### src/rtl/uart_arb_pkg.sv
`default_nettype none
// ============================================================================
//  Module      : uart_arb_pkg
//  Description : Shared types and helper functions for the UART TX arbiter.
//  Revision    : 1.0 - initial release
// ============================================================================
package uart_arb_pkg;

    // Arbiter FSM states: waiting for a requester, or moving one message
    typedef enum logic [0:0] {
        IDLE = 1'b0,
        XFER = 1'b1
    } arb_state_t;

    // Clock cycles the UART needs to shift out one 10-bit frame, plus a small
    // margin for its per-byte load overhead so the credit model never runs
    // ahead of the real FIFO drain.
    function automatic int byte_cycles(input int clk_hz, input int baud);
        return (clk_hz / baud) * 10 + 2;
    endfunction

    // Bits needed to hold a credit count from 0 up to and including depth
    function automatic int credit_width(input int depth);
        return $clog2(depth + 1);
    endfunction

endpackage
`default_nettype wire

### src/rtl/uart_tx_arbiter_rr_picker.sv
`default_nettype none
// ============================================================================
//  Module      : rr_picker
//  Description : Combinational round-robin selector. Searches the request
//                vector upward from ptr (wrapping) and returns the first hit.
//  Revision    : 1.0 - initial release
// ============================================================================
module rr_picker #(
    parameter int NUM_REQ = 4
) (
    input  logic [NUM_REQ-1:0]         req,
    input  logic [$clog2(NUM_REQ)-1:0] ptr,
    output logic [$clog2(NUM_REQ)-1:0] winner,
    output logic                       any_req
);

    localparam int IDW = $clog2(NUM_REQ);

    // Two copies side by side so a single right shift rotates ptr to bit 0
    logic [2*NUM_REQ-1:0] doubled;
    logic [2*NUM_REQ-1:0] rotated;

    assign doubled = {req, req};
    assign rotated = doubled >> ptr;

    // Lowest rotated offset wins; scan downward so the last hit is the closest
    always_comb begin
        winner  = '0;
        any_req = 1'b0;
        for (int k = NUM_REQ - 1; k >= 0; k--) begin
            if (rotated[k]) begin
                winner  = IDW'((int'(ptr) + k) % NUM_REQ);
                any_req = 1'b1;
            end
        end
    end

endmodule
`default_nettype wire

### src/rtl/uart_tx_arbiter.sv
`default_nettype none
// ============================================================================
//  Module      : uart_tx_arbiter
//  Description : Message-level round-robin arbiter in front of the UART TX
//                FIFO, with credit-based pacing derived from the baud rate
//                and an idle timeout that releases a stalled owner.
//  Revision    : 1.0 - initial release
// ============================================================================
module uart_tx_arbiter
    import uart_arb_pkg::*;
#(
    parameter int NUM_REQ         = 4,
    parameter int FIFO_DEPTH      = 64,
    parameter int CLOCK_FREQUENCY = 27000000,
    parameter int BAUD_RATE       = 115200,
    parameter int IDLE_TIMEOUT    = 1024
) (
    input  logic                       clock,
    input  logic                       reset,
    input  logic [8*NUM_REQ-1:0]       req_data,
    input  logic [NUM_REQ-1:0]         req_valid,
    input  logic [NUM_REQ-1:0]         req_last,
    output logic [NUM_REQ-1:0]         req_ready,
    output logic [7:0]                 tx_fifo_data_in,
    output logic                       tx_fifo_write_en,
    output logic [$clog2(NUM_REQ)-1:0] grant_id,
    output logic                       busy,
    output logic                       timeout_pulse
);

    localparam int IDW         = $clog2(NUM_REQ);
    localparam int BYTE_CYCLES = byte_cycles(CLOCK_FREQUENCY, BAUD_RATE);
    localparam int CW          = credit_width(FIFO_DEPTH);
    localparam int TW          = $clog2(BYTE_CYCLES + 1);
    localparam int ITW         = $clog2(IDLE_TIMEOUT + 1);

    localparam logic [IDW-1:0] LAST_ID     = IDW'(NUM_REQ - 1);
    localparam logic [CW-1:0]  CREDIT_FULL = CW'(FIFO_DEPTH);
    localparam logic [TW-1:0]  TIMER_MAX   = TW'(BYTE_CYCLES - 1);
    localparam logic [ITW-1:0] IDLE_MAX    = ITW'(IDLE_TIMEOUT - 1);

    arb_state_t     state;
    arb_state_t     next_state;
    logic [IDW-1:0] rr_ptr;
    logic [CW-1:0]  credits;
    logic [TW-1:0]  byte_timer;
    logic [ITW-1:0] idle_cnt;

    logic [IDW-1:0] winner;
    logic           any_req;
    logic           sel_valid;
    logic           sel_last;
    logic [7:0]     sel_byte;
    logic           have_credit;
    logic           accept;
    logic           idle_step;
    logic           timeout_hit;
    logic           release_grant;
    logic           credit_return;

    rr_picker #(
        .NUM_REQ (NUM_REQ)
    ) u_picker (
        .req     (req_valid),
        .ptr     (rr_ptr),
        .winner  (winner),
        .any_req (any_req)
    );

    assign busy          = (state == XFER);
    assign have_credit   = (credits != '0);
    assign accept        = busy && have_credit && sel_valid;
    // A credit stall is not the requester's fault, so only count idle
    // cycles while the link could actually have taken a byte.
    assign idle_step     = busy && have_credit && !sel_valid;
    assign timeout_hit   = idle_step && (idle_cnt == IDLE_MAX);
    assign release_grant = (accept && sel_last) || timeout_hit;
    assign credit_return = (credits != CREDIT_FULL) && (byte_timer == TIMER_MAX);

    // Route the current owner's request signals and drive its ready bit only
    always_comb begin
        sel_valid = 1'b0;
        sel_last  = 1'b0;
        sel_byte  = '0;
        req_ready = '0;
        for (int i = 0; i < NUM_REQ; i++) begin
            if (grant_id == IDW'(i)) begin
                sel_valid    = req_valid[i];
                sel_last     = req_last[i];
                sel_byte     = req_data[8*i +: 8];
                req_ready[i] = busy && have_credit;
            end
        end
    end

    // FSM state register
    always_ff @(posedge clock) begin
        if (reset) begin
            state <= IDLE;
        end else begin
            state <= next_state;
        end
    end

    // FSM next-state: grant on any request, release on last byte or timeout
    always_comb begin
        next_state = state;
        case (state)
            IDLE:    if (any_req) next_state = XFER;
            XFER:    if (release_grant) next_state = IDLE;
            default: next_state = IDLE;
        endcase
    end

    // Owner, round-robin pointer and idle counter
    always_ff @(posedge clock) begin
        if (reset) begin
            grant_id <= '0;
            rr_ptr   <= '0;
            idle_cnt <= '0;
        end else begin
            if (state == IDLE && any_req) begin
                grant_id <= winner;
            end
            if (busy && release_grant) begin
                rr_ptr <= (grant_id == LAST_ID) ? '0 : grant_id + 1'b1;
            end
            if (!busy || accept || release_grant) begin
                idle_cnt <= '0;
            end else if (idle_step) begin
                idle_cnt <= idle_cnt + 1'b1;
            end
        end
    end

    // Registered FIFO write port and timeout strobe
    always_ff @(posedge clock) begin
        if (reset) begin
            tx_fifo_write_en <= 1'b0;
            tx_fifo_data_in  <= '0;
            timeout_pulse    <= 1'b0;
        end else begin
            tx_fifo_write_en <= accept;
            if (accept) begin
                tx_fifo_data_in <= sel_byte;
            end
            timeout_pulse <= timeout_hit;
        end
    end

    // Credit model: spend on each write, earn one back per modelled byte time
    always_ff @(posedge clock) begin
        if (reset) begin
            credits    <= CREDIT_FULL;
            byte_timer <= '0;
        end else begin
            if (credits == CREDIT_FULL || credit_return) begin
                byte_timer <= '0;
            end else begin
                byte_timer <= byte_timer + 1'b1;
            end
            case ({accept, credit_return})
                2'b10:   credits <= credits - 1'b1;
                2'b01:   credits <= credits + 1'b1;
                default: credits <= credits;
            endcase
        end
    end

endmodule
`default_nettype wire

### config.mk
export PLATFORM = ihp-sg13g2
export DESIGN_NAME = uart_tx_arbiter
export DESIGN_NICKNAME = d
export VERILOG_FILES = /design/src/rtl/uart_arb_pkg.sv /design/src/rtl/uart_tx_arbiter_rr_picker.sv /design/src/rtl/uart_tx_arbiter.sv
export SDC_FILE = /design/constraint.sdc
export NUM_CORES = 1
export LEC_CHECK = 0
export ABC_AREA = 1
export BUFFER_PORTS_ARGS = -buffer_cell sg13g2_buf_4
export CORE_ASPECT_RATIO = 0.75
export CORE_MARGIN = 20
export CORE_UTILIZATION = 56
export DETAILED_ROUTE_END_ITERATION = 8
export PLACE_DENSITY = 0.84
export SLEW_MARGIN = 20
export SYNTH_ARGS = -nofsm -noshare
export SYNTH_HDL_FRONTEND = slang
export SYNTH_SLANG_ARGS = --single-unit
export TNS_END_PERCENT = 100
### constraint.sdc
create_clock -name clock -period 2 [get_ports clock]
set_input_delay 0.4 -clock clock [delete_from_list [all_inputs] [get_ports clock]]
set_output_delay 0.4 -clock clock [all_outputs]
set_load 0.005 [all_outputs]
==> metrics.txt, run 1 <==
via density per instance=5.32; highest-delay cell along the critical path=sg13g2_dfrbpq_1; fin worst setup slack=365 ps; number of endpoints failing setup at the final stage=0; total number of tap cells=0; Cell Area, Synth=4840 um^2; Mean Syn Cell Area=13.5 um^2; Final min period=1630 ps; Layout Cell Area excl Fill=6190 um^2; relative contribution of combinational cells to total power=0.224; largest fanout of any net on the critical path=8; internal power contribution=1.70 mW; Core ar.=8090 um^2; result of the run=finished, final reports clean; share of cells above drive strength 1=0.205; cell type with the largest total area after synthesis=sg13g2_dfrbpq_1; power per cell area=359 nW/um^2; drc violations=0; worst slack on hold paths=307 ps; number of CTS-inserted buffers=9; area share of the largest cell type after synthesis=0.455; violation count after the first detailed-routing iteration=114; max-cap viol count=0; number of nets still failing antenna checks after routing=0; achievable clock frequency=0.612 GHz; overall die width=147 um; post-CTS sizing=0; area added between synthesis and finish=27.9%; post-synthesis sequential area ratio=0.455; slew margin rel.=0.870; Final Power=2.22 mW; CTS H-Tree Depth=3; total negative slack for setup checks=0 ps; count of pins on the block boundary=59; sequential fraction of design power=0.614; worst hold-check path type=reg2reg; initial core utilization=0.598; Final Routed Wirelength=9460 um; total die area=17,800 um^2; final standard cell utilization of the core=0.765; switching part of the total power=0.235; Pins Over Slew Limit=0; Placed Instances=466; DR vias=2,543; post-placement worst setup slack=232 ps; net load switching power=524 uW; die span in y=121 um; Arrival @ worst endpoint=1720 ps; number of global-route vias before repair=2,624; Warnings, synthesis=1; Hold Vio Cnt, Final=0; Placer Congestion=0.487; clock latency at the later pin of the worst-skew pair=230 ps; type of element launching the critical path=flop; final worst path period share=0.817; total global-route track usage=0.0763; sum of overflow across all layers after global routing=0; postcts setup bufs=0; cell area after placement=6040 um^2; number of antenna violations at the first check in global routing=0; largest net degree at the start of global routing=9; Slowest Stage Delay on Critical Path=300 ps; TritonCTS clock tree=done; placed wire-length estimate after detailed placement=8040 um; crit path capture type=flop; post-DR wirelength/cell=19.8 um; share of total power in the clock network=0.162; Crit path required time=2090 ps; Critical Setup Path Class=reg2reg; first-pass iteration count of the detailed router=4; number of instances in the synthesized netlist=358; count of antenna diodes in the layout=0; cell leakage power=152 nW; number of hold buffers added after cts=0; TritonCTS sink count=45; list of cells traversed by the critical path=nand2_2 > nor2_1 > nor2_2 > nand2_2 > inv_2 > nand2_2 > inv_1 > nand4_1 > nand2b_1 > nand2b_1 > nand2b_1 > buf_1 > nor3_1; clock slew seen by the registers of the worst setup and hold paths=40 ps; Fin Clk Skew=6.74 ps; pins over their fanout limit=0; port buffer count=58; final-stage net count=519; number of different library cells in the post-synthesis netlist=24; Tightest Pin Transition=325 ps; post-synthesis sequential element count=45; unrepaired setup endpoints after global routing=false; Std-Cell Rows=20; maximum ir drop on the vdd rail=8.22 mV; top area cells in the synthesized netlist=sg13g2_dfrbpq_1, sg13g2_nor2_1, sg13g2_nand2_1, sg13g2_inv_1, sg13g2_o21ai_1; Root Driver=sg13g2_buf_4; Finished Layout Cells=478; wire length of the first global-routing pass=15,200 um; maximum number of buffers from clock root to sink=2
## logic make-up after synthesis
family,Yosys count,share of synthesized area
AND/OR/NAND/NOR,175,0.306
AO/OA/AOI/OAI,65,0.129
buffers and inverters,60,0.0720
flip-flops,45,0.455
XOR/XNOR,11,0.0330
multiplexers,1,0.00375
other,1,0.00150
## cells in the final DEF, fill, tap and decap left out, types with 7 or more instances in the layout
cell and count:
sg13g2_inv_1 52, sg13g2_nand2_2 11, sg13g2_nor3_1 22, sg13g2_xnor2_1 10, sg13g2_nand2_1 47, sg13g2_a21oi_1 22, sg13g2_o21ai_1 25, sg13g2_a22oi_1 17
sg13g2_buf_4 67, sg13g2_nor2b_1 8, sg13g2_nor2_1 53, sg13g2_inv_2 7, sg13g2_nand3_1 12, sg13g2_nor2_2 7, sg13g2_buf_1 10, sg13g2_dfrbpq_1 45
sg13g2_tiehi 45
## critical path: cells and delay by family (launching register included)
family / cells / cell delay, ps
AND/OR/NAND/NOR: 10 / 920
flip-flops: 1 / 300
buffers and inverters: 3 / 270
## power groups by stage
stage	logic [mW]	registers (mW)	clock network [mW]
floorplan	0.320	1.37	0
detailed placement	0.491	1.38	0
global placement	0.478	1.38	0
global route	0.557	1.37	0.409
finish	0.498	1.37	0.361
CTS	0.493	1.37	0.373
## synthesized netlist by cell type
cell type,count
sg13g2_inv_1,49
sg13g2_nand3_1,12
sg13g2_nand4_1,4
sg13g2_inv_2,7
sg13g2_dfrbpq_1,45
sg13g2_nand2_1,47
sg13g2_nor2_2,7
sg13g2_buf_1,3
sg13g2_tiehi,1
sg13g2_buf_2,1
sg13g2_nor3_2,3
sg13g2_nor2b_2,3
sg13g2_a21oi_1,22
sg13g2_nor2_1,53
sg13g2_xnor2_1,10
sg13g2_a21o_1,1
sg13g2_nor2b_1,8
sg13g2_a22oi_1,17
sg13g2_nand2b_1,5
sg13g2_xor2_1,1
sg13g2_nor3_1,22
sg13g2_o21ai_1,25
sg13g2_nand2_2,11
sg13g2_mux2_1,1
## worst paths after layout
path                                    startpoint            endpoint  slack, ps  cells after the start
worst max-delay path                   grant_id[1]         idle_cnt[5]        370                     13
worst min-delay path            tx_fifo_data_in[2]  tx_fifo_data_in[2]        310                      2
worst max register to register         grant_id[1]         idle_cnt[5]        370                     13
worst min register to register  tx_fifo_data_in[2]  tx_fifo_data_in[2]        310                      2
## routing by layer
metal	routed length, um	track usage
Metal3	4030	0.121
Metal4	227	0
Metal5	0	0
Metal2	5210	0.194
## sequential cells by signal, summed over array words and instances, names as in the netlist
signal	flops
byte_timer	12
idle_cnt	11
tx_fifo_data_in	8
credits	7
grant_id	2
rr_ptr	2
busy	1
timeout_pulse	1
tx_fifo_write_en	1
## cell type report
cell class	instances	area (um^2)
Clock buffer	9	131
Fill cell	384	1900
Tie cell	45	327
Sequential cell	45	2200
Clock inverter	3	16.3
Multi-Input combinational cell	252	2280
Timing Repair Buffer	68	914
Inverter	56	318
Note: power is estimated with default switching activity, not from simulation.
==> run 2: changes to the inputs <==
- clock period: 2 -> 1.7 ns (I/O delays scaled with it)
==> run 2 against run 1 <==
- worst hold slack got worse by 28 ps
- non-clock buffer count grew 8
- sequential cell count is the same
- highest routed layer unchanged
- critical endpoint is now credits[6]
- critical path type unchanged
- largest power group unchanged
- clock power is 18% higher
==> metrics.txt, run 2 (synthesized netlist as in run 1, its figures left out) <==
cell area after placement=6100 um^2 (+0.87%); Fin Clk Skew=5.88 ps (-0.864 ps); first-pass iteration count of the detailed router=4 (unchanged); Metal2 WL=5550 um (+6.6%); startpoint of the lowest-slack register-to-register path=byte_timer[1]; count of pins on the block boundary=59 (unchanged); worst hold stages=1 (-1); WHS Endpoint=byte_timer[0]; number of global-route vias before repair=2,585 (-1.5%); number of CTS-inserted buffers=9 (unchanged); clock latency at the later pin of the worst-skew pair=220 ps (about the same); achievable clock frequency=0.640 GHz (+4.6%); worst hold-check path type=reg2reg; Bufs and invs on worst path=3 (unchanged); post-DR wirelength/cell=19.8 um (about the same); TritonCTS clock tree=done; CTS H-Tree Depth=3 (unchanged); max-cap viol count=0 (unchanged); die span in y=121 um (unchanged); top flop regs=byte_timer: 12 flops, idle_cnt: 11 flops, tx_fifo_data_in: 8 flops; overall die width=147 um (unchanged); Core ar.=8090 um^2 (unchanged); Pins Over Slew Limit=0 (unchanged); crit path capture type=flop; number of nets still failing antenna checks after routing=0 (unchanged); fin worst setup slack=137 ps (-228 ps); placed wire-length estimate after detailed placement=8220 um (+2.2%); worst slack on hold paths=279 ps (-27.9 ps); worst-case register-to-register setup slack=140 ps (-230 ps); total die area=17,800 um^2 (unchanged); Crit path required time=1800 ps (-290 ps); Slowest Stage Delay on Critical Path=210 ps (-90 ps); cell leakage power=144 nW (-5.3%); number of endpoints failing setup at the final stage=0 (unchanged); Layout Cell Area excl Fill=6280 um^2 (+1.5%); wire length of the first global-routing pass=15,400 um (+1.6%); slew margin rel.=0.911 (+0.0401); port buffer count=58 (unchanged); initial core utilization=0.598 (unchanged); clock slew seen by the registers of the worst setup and hold paths=40 ps (about the same); drc violations=0 (unchanged); most frequent cells in the layout=sg13g2_buf_4, sg13g2_inv_1, sg13g2_nor2_1; via density per instance=5.25 (-1.3%); maximum number of buffers from clock root to sink=2 (unchanged); type of element launching the critical path=flop; Tightest Pin Transition=224 ps (-101 ps); most frequent cell on the critical path=sg13g2_nand2_1; Most flops, register=byte_timer; largest net degree at the start of global routing=9 (unchanged); length of routed Metal4 wiring=156 um (-31%); max reg flops=12 (unchanged); kind of cell adding the most delay to the critical path=simple AND/OR/NAND/NOR gates; DR vias=2,552 (+0.35%); final worst path period share=0.919 (+0.102); sum of overflow across all layers after global routing=0 (unchanged); total global-route track usage=0.0751 (-0.00120); list of cells traversed by the critical path=inv_1 > nand2_1 > nor2_2 > nand2_2 > nor3_2 > inv_2 > nor2_2 > xnor2_1 > buf_1 > nor2_1 > nand3_1 > o21ai_1 > nand2_1 > nand2_1 > nand3_1; Final min period=1560 ps (-71.9 ps); Critical Setup Path Class=reg2reg; launch point of the worst hold path=byte_timer[0]; total number of tap cells=0 (unchanged); post-placement worst setup slack=5.01 ps (-227 ps); violation count after the first detailed-routing iteration=134 (+18%); most common library cell in the layout ignoring fill and taps=sg13g2_buf_4; Arrival @ worst endpoint=1660 ps (-60 ps); number of fill cells in the layout=385 (+0.26%); number of hold buffers added after cts=0 (unchanged); result of the run=finished, final reports clean; Final Routed Wirelength=9620 um (+1.6%); Placer Congestion=0.486 (-0.25%); number of antenna violations at the first check in global routing=0 (unchanged); final-stage net count=527 (+1.5%); pins over their fanout limit=0 (unchanged); maximum ir drop on the vdd rail=11.2 mV (+36%); largest fanout of any net on the critical path=4 (-4); capturing point of the worst reg2reg path=credits[6]; count of antenna diodes in the layout=0 (unchanged); number of cells on the worst reg-to-reg path=15 (+2); power per cell area=420 nW/um^2 (+17%); Root Driver=sg13g2_buf_4; TritonCTS sink count=45 (unchanged); Std-Cell Rows=20 (unchanged); Hold Vio Cnt, Final=0 (unchanged); Metal3 WL=3910 um (-3.0%); area added between synthesis and finish=29.8%; highest-delay cell along the critical path=sg13g2_dfrbpq_1; share of cells above drive strength 1=0.226 (+0.0213); total negative slack for setup checks=0 ps (unchanged)
## run 2: changes by cell type in the layout (fill, tap and decap cells not counted), moves of 3 or more
cell | previous run | this run
sg13g2_nor2_1 | 53 | 50
sg13g2_buf_2 | 0 | 3
sg13g2_buf_1 | 10 | 14
sg13g2_dfrbpq_1 | 45 | 41
sg13g2_dfrbpq_2 | 0 | 4
sg13g2_nor2_2 | 7 | 10
## run 2: power by group
group	internal (mW)	switching [mW]
logic	0.263	0.338
clock network	0.200	0.227
registers	1.55	0.0567
total	2.02	0.621
## run 2: how the worst max path moves through the flow
stage / cells after the start / slack (ps) / start / endpoint
after global routing: 15 / -20 / byte_timer[6] / credits[6]
after CTS: 16 / 70 / grant_id[1] / timeout_pulse
after global placement: 16 / 60 / req_valid[3] / timeout_pulse
after floorplan: 15 / 250 / req_valid[0] / timeout_pulse
final: 15 / 140 / byte_timer[1] / credits[6]
after detailed placement: 16 / 5 / req_valid[3] / timeout_pulse
## run 2: per-stage QoR
step                       util  cells  power, mW
after floorplan               -    402       1.99
after global placement    0.753    472       2.20
after detailed placement  0.753    472       2.22
after CTS                 0.772    484       2.64
after global routing      0.776    486       2.77
final                     0.776    486       2.64
## run 2: timing repair
item | CTS | global route
setup endpoints to repair | 0 | 4
gates resized for setup | 0 | 10
setup buffers | 0 | 2
## run 2: cell type report
cell class	count	area (um^2)	share of cell area
inverters	56	318	0.0505
repair buffers	76	985	0.157
flip-flops and latches	45	2210	0.352
multi-input cells	252	2300	0.365
tie cells	45	327	0.0520
clock buffers	9	131	0.0208
clock inverters	3	16.3	0.00260
## run 2: worst reg2reg max path: stages, from the launching register on
cell,delay [ps]
sg13g2_dfrbpq_1,210
sg13g2_inv_1,70
sg13g2_nand2_1,80
sg13g2_nor2_2,70
sg13g2_nand2_2,70
sg13g2_nor3_2,150
sg13g2_inv_2,60
sg13g2_nor2_2,120
sg13g2_xnor2_1,120
sg13g2_buf_1,80
sg13g2_nor2_1,70
sg13g2_nand3_1,110
sg13g2_o21ai_1,80
sg13g2_nand2_1,80
sg13g2_nand2_1,40
sg13g2_nand3_1,50
## run 2: metal layers
layer | global-route usage | share of wire | vias to the layer above
Metal2 | 0.198 | 0.58 | 1116
Metal1 | - | - | 1402
Metal5 | 0 | 0 | -
Metal3 | 0.114 | 0.41 | 34
Metal4 | 0 | 0.016 | 0
==> run 3: changes to the inputs <==
- RECOVER_POWER: unset -> 100
==> run 3 against run 2 <==
- first-iteration DRC count up 13%
- critical path depth unchanged
- global-route usage unchanged
- die area unchanged
- critical endpoint unchanged
- sequential share of layout area up 0.11 points
- routed wire length down 0.16%
- sequential cell count unchanged
- largest power group unchanged
- highest routed layer unchanged
- setup slack about the same
- clock power about the same
==> metrics.txt, run 3 (synthesized netlist as in run 1, its figures left out) <==
overall die width=147 um (unchanged); list of cells traversed by the critical path=inv_1 > nand2_1 > nor2_2 > nand2_2 > nor3_2 > inv_2 > nor2_2 > xnor2_1 > buf_1 > nor2_1 > nand3_1 > o21ai_1 > nand2_1 > nand2_1 > nand3_1; Std-Cell Rows=20 (unchanged); share of cells above drive strength 1=0.185 (-0.0412); total die area=17,800 um^2 (unchanged); Placer Congestion=0.486 (unchanged); Root Driver=sg13g2_buf_4; Critical Setup Path Class=reg2reg; total number of tap cells=0 (unchanged); initial core utilization=0.598 (unchanged); wire length of the first global-routing pass=15,400 um (unchanged); DR vias=2,543 (-0.35%); slew margin rel.=0.908 (-0.00211); Hold Vio Cnt, Final=0 (unchanged); startpoint of the lowest-slack register-to-register path=byte_timer[1]; max-cap viol count=0 (unchanged); crit path capture type=flop; Slowest Stage Delay on Critical Path=210 ps (about the same); sequential fraction of design power=0.612 (+0.002); first-pass iteration count of the detailed router=4 (unchanged); Tightest Pin Transition=229 ps (+5.30 ps); maximum number of buffers from clock root to sink=2 (unchanged); relative contribution of combinational cells to total power=0.225 (-0.003); final standard cell utilization of the core=0.774 (-0.00247); TritonCTS clock tree=done; critical path startpoint=byte_timer[1]; most frequent cell on the critical path=sg13g2_nand2_1; net load switching power=619 uW (-0.41%); worst hold-check path type=reg2reg; final worst path period share=0.919 (about the same); internal power contribution=2.01 mW (-0.42%); max reg flops=12 (unchanged); Global Route Metal2 Usage=0.198 (unchanged); Bufs and invs on worst path=3 (unchanged); post-DR wirelength/cell=19.8 um (-0.16%); combined area of the multi-input logic cells=2290 um^2 (-0.32%); type of element launching the critical path=flop; count of pins on the block boundary=59 (unchanged); count of antenna diodes in the layout=0 (unchanged); number of fill cells in the layout=388 (+0.78%); launch point of the worst hold path=byte_timer[0]; total negative slack for setup checks=0 ps (unchanged); drc violations=0 (unchanged); TritonCTS sink count=45 (unchanged); kind of cell adding the most delay to the critical path=simple AND/OR/NAND/NOR gates; maximum ir drop on the vdd rail=11.2 mV (-0.12%); via density per instance=5.23 (-0.35%); Final min period=1560 ps (+0.473 ps); Sequential cell area=2210 um^2 (unchanged); cell leakage power=142 nW (-1.3%); result of the run=finished, final reports clean; area added between synthesis and finish=29.4%; port buffer count=58 (unchanged); top flop regs=byte_timer: 12 flops, idle_cnt: 11 flops, tx_fifo_data_in: 8 flops; Pins Over Slew Limit=0 (unchanged); routing layer with the top usage in global route=Metal2; worst slack on hold paths=280 ps (+0.621 ps); most common library cell in the layout ignoring fill and taps=sg13g2_inv_1; Metal4 Use GR=0 (unchanged); Final Routed Wirelength=9600 um (-0.16%); clock slew seen by the registers of the worst setup and hold paths=40 ps (about the same); final-stage net count=527 (unchanged); number of nets still failing antenna checks after routing=0 (unchanged); largest net degree at the start of global routing=9 (unchanged); clock latency at the later pin of the worst-skew pair=220 ps (about the same); switching part of the total power=0.236 (about the same); largest fanout of any net on the critical path=4 (unchanged); Finished Layout Cells=486 (unchanged); CTS H-Tree Depth=3 (unchanged); Most flops, register=byte_timer; Arrival @ worst endpoint=1660 ps (about the same); placed wire-length estimate after detailed placement=8220 um (unchanged); number of global-route vias before repair=2,585 (unchanged); Placed Instances=472 (unchanged); Core ar.=8090 um^2 (unchanged); total global-route track usage=0.0751 (unchanged); Crit path required time=1800 ps (about the same); pins over their fanout limit=0 (unchanged); number of endpoints failing setup at the final stage=0 (unchanged); achievable clock frequency=0.640 GHz (about the same); share of total power in the clock network=0.163 (about the same); sum of overflow across all layers after global routing=0 (unchanged); Metal3 Use GR=0.114 (unchanged); highest-delay cell along the critical path=sg13g2_dfrbpq_1; number of antenna violations at the first check in global routing=0 (unchanged); power per cell area=419 nW/um^2 (about the same); number of CTS-inserted buffers=9 (unchanged); violation count after the first detailed-routing iteration=152 (+13%); Fin Clk Skew=6.04 ps (+0.162 ps); most frequent cells in the layout=sg13g2_inv_1, sg13g2_buf_4, sg13g2_nor2_1; die span in y=121 um (unchanged); Final Power=2.63 mW (-0.42%)
run 3: changes by cell type in the layout (fill, tap and decap cells not counted), moves of 2 or more:
cell	change
sg13g2_buf_1	+2
sg13g2_inv_1	+2
sg13g2_inv_2	-2
sg13g2_dlygate4sd2_1	+14
sg13g2_buf_4	-15
run 3: metal layers:
metal / part of all wire / wire length [um] / vias up
Metal1: - / - / 1402
Metal2: 0.58 / 5560 / 1116
Metal3: 0.41 / 3900 / 25
Metal4: 0.015 / 145 / 0
Metal5: 0 / 0 / -
run 3: what timing repair did:
item,in CTS,in global routing
setup endpoints to repair,0,4
hold buffers,0,0
resized for setup,0,10
setup buffers,0,2
run 3: per-stage QoR:
| step | setup slack, ps | instance area (um^2) |
|---|---|---|
| 2_1_floorplan | 247 | 5160 |
| 3_5_place_dp | 5.01 | 6100 |
| 4_1_cts | 67.3 | 6240 |
| 5_1_grt | -21.6 | 6260 |
| 3_3_place_gp | 61.4 | 6100 |
| 6_report | 137 | 6260 |
run 3: area by class of cell:
| type | instances | area share |
|---|---|---|
| Multi-Input combinational cell | 252 | 0.365 |
| Sequential cell | 45 | 0.353 |
| Timing Repair Buffer | 76 | 0.156 |
| Tie cell | 45 | 0.0521 |
| Inverter | 56 | 0.0501 |
| Clock buffer | 9 | 0.0209 |
| Clock inverter | 3 | 0.00261 |
run 3: power groups by stage:
stage                     Sequential [mW]  Combinational (mW)  Clock [mW]
after floorplan                      1.61               0.377           0
after global routing                 1.61               0.665       0.474
after CTS                            1.60               0.594       0.436
after global placement               1.62               0.575           0
after detailed placement             1.62               0.591           0
final                                1.61               0.591       0.428
run 3: worst paths after layout:
path | to | slack (ps) | depth (start not counted)
worst max register to register | credits[6] | 140 | 15
worst min register to register | byte_timer[0] | 280 | 1
worst max-delay path | credits[6] | 140 | 15
worst min-delay path | byte_timer[0] | 280 | 1
